This design was run with a modified .lib file in place of the original IHP SG13G2 PDK's. Gate delays, capacitances and power were changed (see the excerpt below), so these are not the results of the original IHP SG13G2. The PDK's .lef, .gds and wire RC files are unchanged.

$ cat config.mk
export PLATFORM = ihp-sg13g2
export DESIGN_NAME = seq_detect_scheduler
export DESIGN_NICKNAME = d
export VERILOG_FILES = /design/src/rtl/seq_detect_scheduler.sv
export SDC_FILE = /design/constraint.sdc
export NUM_CORES = 1
export LEC_CHECK = 0
export CORE_UTILIZATION = 40
export DETAILED_ROUTE_END_ITERATION = 12
export DONT_BUFFER_PORTS = 1
export HOLD_SLACK_MARGIN = 0.02
export LIB_FILES = /design/modified/sg13g2_stdcell_typ_1p20V_25C.lib
export PLACE_DENSITY = 0.57
export SYNTH_ARGS = -nofsm -noshare
export SYNTH_HDL_FRONTEND = slang
export SYNTH_SLANG_ARGS = --single-unit
$ cat constraint.sdc
create_clock -name clock -period 2.8 [get_ports clock]
set_input_delay 0.28 -clock clock [delete_from_list [all_inputs] [get_ports clock]]
set_output_delay 0.28 -clock clock [all_outputs]
set_load 0.01 [all_outputs]
$ cat src/rtl/seq_detect_scheduler.sv
// Round-robin scheduler that time-shares one external serial sequence detector
// among NREQ requesters and returns the per-job hit count.
module seq_detect_scheduler #(
    parameter int unsigned NREQ   = 4,
    parameter int unsigned WORD_W = 8,
    parameter int unsigned CNT_W  = $clog2(WORD_W + 1)
) (
    input  logic                       clock,
    input  logic                       reset,
    input  logic [NREQ-1:0]            req_valid,
    input  logic [NREQ*WORD_W-1:0]     req_data,
    output logic [NREQ-1:0]            req_ready,
    output logic                       det_i,
    output logic                       det_reset,
    input  logic                       det_out,
    output logic                       rsp_valid,
    output logic [$clog2(NREQ)-1:0]    rsp_id,
    output logic [CNT_W-1:0]           rsp_count,
    input  logic                       rsp_ready,
    output logic                       busy
);

    localparam int unsigned ID_W  = $clog2(NREQ);
    localparam int unsigned BIT_W = $clog2(WORD_W);

    typedef enum logic [2:0] {
        IDLE,
        CLEAR,
        SHIFT,
        DRAIN,
        RESP
    } state_t;

    state_t             state;
    logic [ID_W-1:0]    rr_ptr;
    logic [WORD_W-1:0]  word;
    logic [BIT_W-1:0]   bit_cnt;

    logic               gnt_found;
    logic [ID_W-1:0]    gnt_idx;
    int unsigned        cand;

    // First valid requester at or above rr_ptr, wrapping modulo NREQ.
    always_comb begin
        gnt_found = 1'b0;
        gnt_idx   = '0;
        cand      = 0;
        for (int unsigned i = 0; i < NREQ; i++) begin
            cand = (32'(rr_ptr) + i) % NREQ;
            if (!gnt_found && req_valid[ID_W'(cand)]) begin
                gnt_found = 1'b1;
                gnt_idx   = ID_W'(cand);
            end
        end
    end

    // The accept pulse must land in the grant cycle itself, so it is decoded
    // from the IDLE state rather than registered.
    always_comb begin
        req_ready = '0;
        if (!reset && state == IDLE && gnt_found)
            req_ready = NREQ'(1) << gnt_idx;
    end

    assign det_reset = reset | (state == CLEAR);

    // Job FSM and datapath; rsp_count doubles as the hit counter.
    always_ff @(posedge clock) begin
        if (reset) begin
            state     <= IDLE;
            rr_ptr    <= '0;
            word      <= '0;
            bit_cnt   <= '0;
            det_i     <= 1'b0;
            rsp_valid <= 1'b0;
            rsp_id    <= '0;
            rsp_count <= '0;
            busy      <= 1'b0;
        end else begin
            case (state)
                IDLE: begin
                    if (gnt_found) begin
                        word   <= req_data[32'(gnt_idx)*WORD_W +: WORD_W];
                        rsp_id <= gnt_idx;
                        rr_ptr <= ID_W'((32'(gnt_idx) + 32'd1) % NREQ);
                        busy   <= 1'b1;
                        state  <= CLEAR;
                    end
                end
                CLEAR: begin
                    rsp_count <= '0;
                    bit_cnt   <= BIT_W'(WORD_W - 1);
                    det_i     <= word[WORD_W-1];
                    state     <= SHIFT;
                end
                SHIFT: begin
                    // det_out in the first shift cycle still reflects the cleared detector.
                    if (bit_cnt != BIT_W'(WORD_W - 1) && det_out)
                        rsp_count <= rsp_count + CNT_W'(1);
                    if (bit_cnt == '0) begin
                        det_i <= 1'b0;
                        state <= DRAIN;
                    end else begin
                        det_i   <= word[bit_cnt - BIT_W'(1)];
                        bit_cnt <= bit_cnt - BIT_W'(1);
                    end
                end
                DRAIN: begin
                    if (det_out)
                        rsp_count <= rsp_count + CNT_W'(1);
                    rsp_valid <= 1'b1;
                    state     <= RESP;
                end
                RESP: begin
                    if (rsp_ready) begin
                        rsp_valid <= 1'b0;
                        busy      <= 1'b0;
                        state     <= IDLE;
                    end
                end
                default: state <= IDLE;
            endcase
        end
    end

endmodule

$ cat ihp-sg13g2_excerpts/config.mk
# From ihp-sg13g2/config.mk (excerpt)
# The design's config.mk overrides what is set with ?=.
export DONT_USE_CELLS += \
sg13g2_lgcp_1 \
sg13g2_sighold \
sg13g2_slgcp_1 \
sg13g2_dfrbp_2
export IO_PLACER_V ?= Metal2
export IO_PLACER_H ?= Metal3
export MIN_ROUTING_LAYER    ?= Metal2
export MAX_ROUTING_LAYER    ?= Metal5
$ cat ihp-sg13g2_excerpts/tech.lef
# From ihp-sg13g2/lef/sg13g2_tech.lef (excerpt)
LAYER Metal1
  TYPE ROUTING ;
  DIRECTION HORIZONTAL ;
  PITCH 0.42 ;
  WIDTH 0.16 ;
END Metal1
LAYER Metal2
  TYPE ROUTING ;
  DIRECTION VERTICAL ;
  PITCH 0.48 ;
  WIDTH 0.20 ;
END Metal2
LAYER Metal3
  TYPE ROUTING ;
  DIRECTION HORIZONTAL ;
  PITCH 0.42 ;
  WIDTH 0.20 ;
END Metal3
LAYER Metal4
  TYPE ROUTING ;
  DIRECTION VERTICAL ;
  PITCH 0.48 ;
  WIDTH 0.20 ;
END Metal4
LAYER Metal5
  TYPE ROUTING ;
  DIRECTION HORIZONTAL ;
  PITCH 0.42 ;
  WIDTH 0.20 ;
END Metal5
# From ihp-sg13g2/lef/sg13g2_stdcell.lef (excerpt)
SITE CoreSite
  CLASS CORE ;
  SIZE 0.48 BY 3.78 ;
END CoreSite
$ cat ihp-sg13g2_excerpts/setRC.tcl
# From ihp-sg13g2/setRC.tcl (excerpt)
# kohm/um and pF/um, for estimates until the routed wires are extracted.
set_layer_rc -layer Metal2 -resistance 2.53519E-03 -capacitance 1.69121E-04
set_layer_rc -layer Metal3 -resistance 1.54329E-03 -capacitance 1.82832E-04
set_layer_rc -layer Metal4 -resistance 6.31424E-04 -capacitance 1.66454E-04
set_layer_rc -layer Metal5 -resistance 6.84051E-04 -capacitance 8.57431E-05
set_wire_rc -signal -resistance 2.07259E-03 -capacitance 1.73072E-04
set_wire_rc -clock -resistance 2.48603E-03 -capacitance 1.44812E-04
$ cat ihp-sg13g2_excerpts/modified/cells.lib
/* modified .lib: these are not the original PDK's values */
/* An excerpt, not the whole library; the values are the modified ones that the flow read. Cells:
   for some kinds of gate, the type with the most instances after synthesis. Some cells of the worst
   setup path after synthesis are included. Delay tables are given for some arcs of that path, cut
   to the rows and columns near its slews and loads. The other tables are samples, cut to their
   first index points. Other cells, attributes and tables are omitted. */
/* /design/modified/sg13g2_stdcell_typ_1p20V_25C.lib (modified) */
library (sg13g2_stdcell_typ_1p20V_25C) {
  delay_model : table_lookup;
  capacitive_load_unit (1,pf);
  leakage_power_unit : "1pW";
  time_unit : "1ns";
  voltage_unit : "1V";
  input_threshold_pct_fall : 50;
  input_threshold_pct_rise : 50;
  nom_voltage : 1.2;
  output_threshold_pct_fall : 50;
  output_threshold_pct_rise : 50;
  slew_lower_threshold_pct_fall : 20;
  slew_lower_threshold_pct_rise : 20;
  slew_upper_threshold_pct_fall : 80;
  slew_upper_threshold_pct_rise : 80;
  power_lut_template (POWER_7x7ds1) {
    variable_1 : input_transition_time;
    variable_2 : total_output_net_capacitance;
  }
  lu_table_template (TIMING_DELAY_7x7ds1) {
    variable_1 : input_net_transition;
    variable_2 : total_output_net_capacitance;
  }
  power_lut_template (passive_POWER_7x1ds1) {
    variable_1 : input_transition_time;
  }
  cell (sg13g2_a21oi_1) {
    area : 9.072;
    cell_leakage_power : 199.19;
    pin (Y) {
      direction : "output";
      function : "!((A1*A2)+B1)";
      timing () {
        related_pin : "A1";
        timing_sense : negative_unate;
        timing_type : combinational;
        cell_rise (TIMING_DELAY_7x7ds1) {
          index_1 ("0.0186, 0.0966, 0.174");
          index_2 ("0.001, 0.0234");
          values ( \
            "0.0694271, 0.26448", \
            "0.107519, 0.31252", \
            "0.12837, 0.352909" \
          );
        }
      }
      internal_power () {
        related_pin : "B1";
        rise_power (POWER_7x7ds1) {
          index_1 ("0.0186, 0.0966");
          index_2 ("0.001, 0.0234");
          values ( \
            "0.00156539, 0.00187772", \
            "0.0015239, 0.00170401" \
          );
        }
      }
    }
    pin (A1) {
      direction : "input";
      capacitance : 0.00313448;
    }
    pin (A2) {
      direction : "input";
      capacitance : 0.00317147;
    }
    pin (B1) {
      direction : "input";
      capacitance : 0.00299342;
    }
  }
  cell (sg13g2_and2_1) {
    area : 9.072;
    cell_leakage_power : 163.756;
    pin (X) {
      direction : "output";
      function : "(A*B)";
      timing () {
        related_pin : "A";
        timing_sense : positive_unate;
        timing_type : combinational;
        cell_rise (TIMING_DELAY_7x7ds1) {
          index_1 ("0.0186, 0.0966, 0.174");
          index_2 ("0.001, 0.0234");
          values ( \
            "0.0629826, 0.128328", \
            "0.0935628, 0.159833", \
            "0.11363, 0.180685" \
          );
        }
      }
    }
    pin (A) {
      direction : "input";
      capacitance : 0.00266969;
    }
    pin (B) {
      direction : "input";
      capacitance : 0.00266293;
    }
  }
  cell (sg13g2_buf_1) {
    area : 7.2576;
    cell_leakage_power : 178.714;
    pin (X) {
      direction : "output";
      function : "A";
    }
    pin (A) {
      direction : "input";
      capacitance : 0.00239919;
    }
  }
  cell (sg13g2_buf_4) {
    area : 14.5152;
    pin (X) {
      direction : "output";
      function : "A";
      timing () {
        related_pin : "A";
        timing_sense : positive_unate;
        timing_type : combinational;
        cell_rise (TIMING_DELAY_7x7ds1) {
          index_1 ("0.0186, 0.0966, 0.174");
          index_2 ("0.001, 0.0936, 0.156");
          values ( \
            "0.0977905, 0.202131, 0.262882", \
            "0.155336, 0.261309, 0.321743", \
            "0.196055, 0.305441, 0.365642" \
          );
        }
      }
    }
    pin (A) {
      direction : "input";
      capacitance : 0.00392428;
    }
  }
  cell (sg13g2_dfrbpq_1) {
    area : 48.9888;
    cell_leakage_power : 878.088;
    pin (Q) {
      direction : "output";
      function : "IQ";
      timing () {
        related_pin : "CLK";
        timing_sense : non_unate;
        timing_type : rising_edge;
        cell_rise (TIMING_DELAY_7x7ds1) {
          index_1 ("0.0186, 0.0966, 0.174");
          index_2 ("0.001, 0.0234");
          values ( \
            "0.162564, 0.230418", \
            "0.201638, 0.27009", \
            "0.228334, 0.29666" \
          );
        }
      }
    }
    pin (CLK) {
      direction : "input";
      capacitance : 0.00310204;
      internal_power () {
        rise_power (passive_POWER_7x1ds1) {
          index_1 ("0.0186, 0.0966");
          values ( \
            "0.0131457, 0.012686" \
          );
        }
      }
    }
    pin (D) {
      direction : "input";
      capacitance : 0.00158997;
    }
    pin (RESET_B) {
      direction : "input";
      capacitance : 0.00569706;
    }
    ff (IQ,IQN) {
      clear : "RESET_B'";
      clocked_on : "CLK";
      next_state : "D";
    }
  }
  cell (sg13g2_inv_1) {
    area : 5.4432;
    cell_leakage_power : 80.0141;
    pin (Y) {
      direction : "output";
      function : "!(A)";
      timing () {
        related_pin : "A";
        timing_sense : negative_unate;
        timing_type : combinational;
        cell_rise (TIMING_DELAY_7x7ds1) {
          index_1 ("0.0186, 0.0966");
          index_2 ("0.001, 0.0234, 0.039");
          values ( \
            "0.0164518, 0.0679175, 0.10251", \
            "0.0318667, 0.101903, 0.137874" \
          );
        }
      }
    }
    pin (A) {
      direction : "input";
      capacitance : 0.00283878;
    }
  }
  cell (sg13g2_mux2_1) {
    area : 18.144;
    cell_leakage_power : 403.996;
    pin (X) {
      direction : "output";
      function : "(!S*A0)+(S*A1)";
      timing () {
        related_pin : "A0";
        timing_sense : positive_unate;
        timing_type : combinational;
        cell_rise (TIMING_DELAY_7x7ds1) {
          index_1 ("0.0186, 0.0966, 0.174");
          index_2 ("0.001, 0.0234");
          values ( \
            "0.114311, 0.216491", \
            "0.165695, 0.268357", \
            "0.200662, 0.304616" \
          );
        }
      }
      internal_power () {
        related_pin : "S";
        rise_power (POWER_7x7ds1) {
          index_1 ("0.0186, 0.0966, 0.174");
          index_2 ("0.001, 0.0234, 0.039");
          values ( \
            "0.0104383, 0.010876, 0.0109076", \
            "0.0103332, 0.0107487, 0.0108159", \
            "0.0102974, 0.0106314, 0.0107023" \
          );
        }
      }
    }
    pin (A0) {
      direction : "input";
      capacitance : 0.00325324;
    }
    pin (A1) {
      direction : "input";
      capacitance : 0.00337499;
    }
    pin (S) {
      direction : "input";
      capacitance : 0.00590886;
    }
  }
  cell (sg13g2_nand2_1) {
    area : 7.2576;
    cell_leakage_power : 77.1833;
    pin (Y) {
      direction : "output";
      function : "!(A*B)";
    }
    pin (A) {
      direction : "input";
      capacitance : 0.00288593;
    }
    pin (B) {
      direction : "input";
      capacitance : 0.00297812;
    }
  }
  cell (sg13g2_nand3_1) {
    area : 9.072;
    pin (Y) {
      direction : "output";
      function : "!(A*B*C)";
      timing () {
        related_pin : "C";
        timing_sense : negative_unate;
        timing_type : combinational;
        cell_fall (TIMING_DELAY_7x7ds1) {
          index_1 ("0.0186, 0.0966");
          index_2 ("0.001, 0.0234");
          values ( \
            "0.0714389, 0.240641", \
            "0.103616, 0.279704" \
          );
        }
      }
    }
    pin (A) {
      direction : "input";
      capacitance : 0.00287977;
    }
    pin (B) {
      direction : "input";
      capacitance : 0.00300949;
    }
    pin (C) {
      direction : "input";
      capacitance : 0.00297917;
    }
  }
  cell (sg13g2_nor2b_1) {
    area : 9.072;
    cell_leakage_power : 149.797;
    pin (Y) {
      direction : "output";
      function : "!(A+!B_N)";
    }
    pin (A) {
      direction : "input";
      capacitance : 0.0032743;
    }
    pin (B_N) {
      direction : "input";
      capacitance : 0.00253784;
    }
  }
  cell (sg13g2_nor3_1) {
    area : 9.072;
    pin (Y) {
      direction : "output";
      function : "!(A+B+C)";
      timing () {
        related_pin : "B";
        timing_sense : negative_unate;
        timing_type : combinational;
        cell_rise (TIMING_DELAY_7x7ds1) {
          index_1 ("0.0186, 0.0966");
          index_2 ("0.001, 0.0234, 0.039");
          values ( \
            "0.0905876, 0.34311, 0.5168", \
            "0.122533, 0.379595, 0.553753" \
          );
        }
      }
    }
    pin (A) {
      direction : "input";
      capacitance : 0.0033723;
    }
    pin (B) {
      direction : "input";
      capacitance : 0.00338493;
    }
    pin (C) {
      direction : "input";
      capacitance : 0.00324661;
    }
  }
  cell (sg13g2_o21ai_1) {
    area : 9.072;
    cell_leakage_power : 219.087;
    pin (Y) {
      direction : "output";
      function : "!((A1+A2)*B1)";
      timing () {
        related_pin : "A1";
        timing_sense : negative_unate;
        timing_type : combinational;
        cell_rise (TIMING_DELAY_7x7ds1) {
          index_1 ("0.0186, 0.0966, 0.174");
          index_2 ("0.001, 0.0234, 0.039");
          values ( \
            "0.0721888, 0.241517, 0.357463", \
            "0.102976, 0.276515, 0.392766", \
            "0.122995, 0.306466, 0.423143" \
          );
        }
      }
    }
    pin (A1) {
      direction : "input";
      capacitance : 0.00337155;
    }
    pin (A2) {
      direction : "input";
      capacitance : 0.0033406;
    }
    pin (B1) {
      direction : "input";
      capacitance : 0.00320963;
    }
  }
  cell (sg13g2_or4_1) {
    area : 14.5152;
    cell_leakage_power : 170.029;
    pin (X) {
      direction : "output";
      function : "(A+B+C+D)";
      timing () {
        related_pin : "A";
        timing_sense : positive_unate;
        timing_type : combinational;
        cell_rise (TIMING_DELAY_7x7ds1) {
          index_1 ("0.0186, 0.0966, 0.174");
          index_2 ("0.001, 0.0234, 0.039");
          values ( \
            "0.063497, 0.12896, 0.170493", \
            "0.103992, 0.169311, 0.210859", \
            "0.131975, 0.198455, 0.239851" \
          );
        }
      }
    }
    pin (A) {
      direction : "input";
      capacitance : 0.00274312;
    }
    pin (B) {
      direction : "input";
      capacitance : 0.00264698;
    }
    pin (C) {
      direction : "input";
      capacitance : 0.00261225;
    }
    pin (D) {
      direction : "input";
      capacitance : 0.00252523;
    }
  }
  cell (sg13g2_tiehi) {
    area : 7.2576;
    cell_leakage_power : 80.1312;
    pin (L_HI) {
      direction : "output";
      function : "1";
    }
  }
  cell (sg13g2_xnor2_1) {
    area : 14.5152;
    cell_leakage_power : 255.145;
    pin (Y) {
      direction : "output";
      function : "!(A^B)";
      timing () {
        related_pin : "A";
        timing_sense : non_unate;
        timing_type : combinational;
        cell_rise (TIMING_DELAY_7x7ds1) {
          index_1 ("0.0186, 0.0966");
          index_2 ("0.001, 0.0234");
          values ( \
            "0.0478686, 0.164045", \
            "0.0721053, 0.192353" \
          );
        }
      }
    }
    pin (A) {
      direction : "input";
      capacitance : 0.00607153;
    }
    pin (B) {
      direction : "input";
      capacitance : 0.00549537;
    }
  }
}
The following results are with the modified .lib, not the original.
The excerpt's cells in the synthesized netlist:

Instances and area
* dfrbpq_1: count 25, total area 1224.7 µm²
* a21oi_1: count 23, total area 208.7 µm²
* inv_1: count 23, total area 125.2 µm²
* o21ai_1: count 20, total area 181.4 µm²
* nand2_1: count 19, total area 137.9 µm²
* mux2_1: count 11, total area 199.6 µm²
* nor2b_1: count 9, total area 81.6 µm²
* nor3_1: count 9, total area 81.6 µm²
* and2_1: count 6, total area 54.4 µm²
* nand3_1: count 5, total area 45.4 µm²
* buf_1: count 5, total area 36.3 µm²
* buf_4: count 4, total area 58.1 µm²
* or4_1: count 4, total area 58.1 µm²
* xnor2_1: count 2, total area 29.0 µm²
* tiehi: count 1, total area 7.3 µm²
* types not in the excerpt (13): count 47, total area 575.1 µm²
* total: count 213, total area 3104.4 µm²

Cell delays on the worst setup path before layout:

Ideal clock, no wire load.

* kind: input to output
* arrival at the input port: 0.2800 ns

Arc by arc
* or4_1: arc A to X, edge in and out rise to rise, input transition 0.0000 ns, load 0.0041 pF, cell delay 0.0629 ns, output arrival 0.3429 ns
* buf_4: arc A to X, edge in and out rise to rise, input transition 0.0282 ns, load 0.0191 pF, cell delay 0.1253 ns, output arrival 0.4682 ns
* and2_1: arc A to X, edge in and out rise to rise, input transition 0.0506 ns, load 0.0092 pF, cell delay 0.0997 ns, output arrival 0.5679 ns
* buf_8: arc A to X, edge in and out rise to rise, input transition 0.0496 ns, load 0.0200 pF, cell delay 0.1082 ns, output arrival 0.6761 ns
* nand3_1: arc C to Y, edge in and out rise to fall, input transition 0.0344 ns, load 0.0067 pF, cell delay 0.1212 ns, output arrival 0.7973 ns
* buf_4: arc A to X, edge in and out fall to fall, input transition 0.1267 ns, load 0.0332 pF, cell delay 0.1827 ns, output arrival 0.9800 ns
* nor3_1: arc B to Y, edge in and out fall to rise, input transition 0.0595 ns, load 0.0100 pF, cell delay 0.2098 ns, output arrival 1.1898 ns

* arrival: 1.1898 ns
* required time: 2.5200 ns
* path slack: 1.3302 ns

The following results are with the modified .lib, not the original.
==> run_results.csv <==
group,metric,value,unit
floorplan,dieArea,0.0152,mm²
grt,grt-ovfl-total,0,
cells_and_area,fill_cells,472,
worst_setup_path,r2r_slack,0.80,ns
power_and_ir_drop,share_comb_of_total_power,26.4,%
run,maxCapViolations,0,
clock_network,cts_resized,0,
run_status,outcome,"completed",
drt,ant_nets,0,
yosys,avgSynthCellArea,14.6,µm²
yosys,synthCells,213,
power_and_ir_drop,p_sw,0.000322,W
grt,grt_pass1_wl,9450,µm
cells_and_area,final_cell_mix,"26 x inv_1, 25 x dfrbpq_1, 25 x tiehi",
worst_hold_path,worstHoldEndpoint,"bit_cnt[2]",
worst_setup_path,path_max_fanout,8,
grt,grt_pass1_vias,1504,
placement,gp_congestion,0.518,
timing,hold_violations,0,
clock_network,htree_levels,2,
power_and_ir_drop,power_frac_seq,61.5,%
power_and_ir_drop,p_per_area,371,mW/mm²
timing,drv_fanout,0,
worst_hold_path,hp-start,"reset",
grt,grtUsageTotal,5.53,%
worst_setup_path,worst_path_max_delay_cell,"buf_1",
power_and_ir_drop,power_leakage,361,nW
worst_setup_path,r2r_cells,6,
worst_setup_path,r2r_end,"word[4]",
yosys,ys_warn_count,1,
floorplan,nWellTaps,0,
worst_setup_path,cpPeakStageDelay,0.39,ns
timing,finalSetupTns,0,ns
worst_setup_path,timing_worst_setup_path_type,"flop to flop",
yosys,yosysSeqAreaShare,39.5,%
worst_setup_path,crit_family,"simple AND/OR/NAND/NOR gates",
timing,fin_crit_sh,71.3,%
timing,drv_slew,0,
power_and_ir_drop,switching_share,26.8,%
drt,first_iter_violations,75,
clock_network,hold_buffers,0,
worst_setup_path,crit-reg2reg-launch,"rr_ptr[1]",
power_and_ir_drop,p_total,0.00120,W
cells_and_area,syn_to_final_growth,4.09,%
timing,max_freq,501,MHz
worst_setup_path,crit_buf_inv,1,
clock_network,cts.reportedPaths.clkPinSlew,0.07,ns
drt,drcViolationCount,0,
clock_network,cts_tree,"built",
power_and_ir_drop,ir_drop,1.76,mV
floorplan,num_rows,22,
clock_network,cts-root-buf,"buf_4",
worst_setup_path,arrival,2.12,ns
worst_setup_path,start_kind,"flop",
placement,io_buffer_count,0,
floorplan,fp.coreArea,0.00726,mm²
worst_setup_path,required,2.92,ns
timing,relSlewSlack,80.6,%
yosys,synth_cell_types,28,
clock_network,numCtsBuffers,5,
drt,vias_per_cell,5.84,
timing,setup_violations,0,
drt,first_pass_iters,4,
cells_and_area,drive_gt1_share,3.33,%
drt,finalWirelength,5940,µm
timing,worst_pin_slew,0.488,ns
worst_setup_path,worstPathCellList,"nand2b_1 > a21oi_1 > nor3_2 > buf_1 > mux2_1 > a221oi_1",
timing,rsz0062_at_grt,"false",
grt,antenna_found_initial,0,
floorplan,ios,54,
worst_hold_path,holdPathStages,1,
clock_network,post_cts.repair.setup_buffers,0,
drt,vias,1402,
floorplan,die_w,123,µm
power_and_ir_drop,internal-power,0.000877,W
timing,clock_skew,0.00602,ns
worst_setup_path,worstSetupEndpointType,"flop",
yosys,synth-seq-cells,25,
clock_network,clock_tree.buffer_depth,2,
yosys,synth_area,0.00310,mm²
worst_hold_path,hp-class,"input port to flop",
floorplan,start_util,42.7,%
grt,grt_max_degree,21,
placement,dp_hpwl,4690,µm
clock_network,clock-sinks,25,
cells_and_area,final_common_cell,"inv_1",
floorplan,die_h,123,µm
cells_and_area,antenna_cells,0,
timing,fin_crit,2.00,ns
power_and_ir_drop,power.share.clock,12.1,%
drt,route.detailed.wl_per_inst,24.7,µm
clock_network,insertion_delay,0.29,ns
cells_and_area,fin_nets,279,
==> per-layer routing <==
metal   share of wire (%)  global-route usage [%]  routed length, µm
Metal4               0.89                       0                 53
Metal2                 53                    13.4               3120
Metal5                  0                       0                  0
Metal3                 47                    9.21               2760
==> stage by stage <==
step | worst slack (ns) | util [%] | hold slack (ns) | instances | cell area [µm²]
after floorplan | 1.33 | - | 0.343 | 237 | 3280
after global placement | 0.909 | 43.3 | 0.374 | 232 | 3140
after detailed placement | 0.874 | 43.3 | 0.373 | 232 | 3140
after CTS | 0.805 | 44.5 | 0.0602 | 240 | 3230
after global routing | 0.625 | 44.5 | 0.0531 | 240 | 3230
final | 0.802 | 44.5 | 0.0523 | 240 | 3230
==> registers in the layout (all words and copies together) (netlist names) <==
name,cells
word,8
rsp_count,4
bit_cnt,3
state,3
rr_ptr,2
rsp_id,2
busy,1
det_i,1
rsp_valid,1
==> worst max path at each step <==
stage	from	endpoint	slack, ns	depth (start not counted)
3_3_place_gp	rr_ptr[1]	word[7]	0.91	6
3_5_place_dp	rr_ptr[1]	word[4]	0.87	6
5_1_grt	rr_ptr[1]	word[7]	0.62	6
2_1_floorplan	req_valid[1]	req_ready[2]	1.33	7
6_report	rr_ptr[1]	word[4]	0.80	6
4_1_cts	rr_ptr[1]	req_ready[0]	0.80	5
==> synth_stat cells <==
cell       n  area, µm²
dfrbpq_1  25       1220
a21oi_1   23        209
inv_1     23        125
o21ai_1   20        181
nand2_1   19        138
a221oi_1  12        174
mux2_1    11        200
nor2_1     9       65.3
nor2b_1    9       81.6
nor3_1     9       81.6
nand2b_1   7       63.5
and2_1     6       54.4
buf_1      5       36.3
nand3_1    5       45.4
buf_4      4       58.1
buf_8      4       94.3
or4_1      4       58.1
buf_2      3       27.2
a22oi_1    2       21.7
nor3_2     2       32.7
or2_1      2       18.1
or3_1      2       25.4
xnor2_1    2       29.0
a21oi_2    1       14.5
and3_1     1       12.7
nor4_1     1       10.9
tiehi      1       7.26
xor2_1     1       14.5
==> final cells by class <==
type / instances / area (µm²) / area share (%)
multi-input cells: 148 / 1530 / 47.4
inverters: 23 / 125 / 3.87
tie cells: 25 / 181 / 5.61
repair buffers: 11 / 79.8 / 2.47
flip-flops and latches: 25 / 1220 / 37.9
clock buffers: 5 / 72.6 / 2.25
clock inverters: 3 / 16.3 / 0.505
==> cells by family (layout without fill, tap and decap cells) <==
group	after synthesis	in the layout	synth area share [%]
compound gates	58	58	19.3
xor+xnor	3	3	1.40
buf+inv	39	42	11.0
flops	25	25	39.5
mux	11	11	6.43
other cells	1	25	0.234
simple gates	76	76	22.2
==> power by group through the flow <==
stage          clock network (W)  registers (W)  logic [W]
6_report                0.000145       0.000737   0.000317
5_1_grt                 0.000162       0.000745   0.000360
4_1_cts                 0.000152       0.000738   0.000319
3_5_place_dp                   0       0.000751   0.000316
3_3_place_gp                   0       0.000750   0.000315
2_1_floorplan                  0       0.000734   0.000298
(Power assumes the default switching activity.)
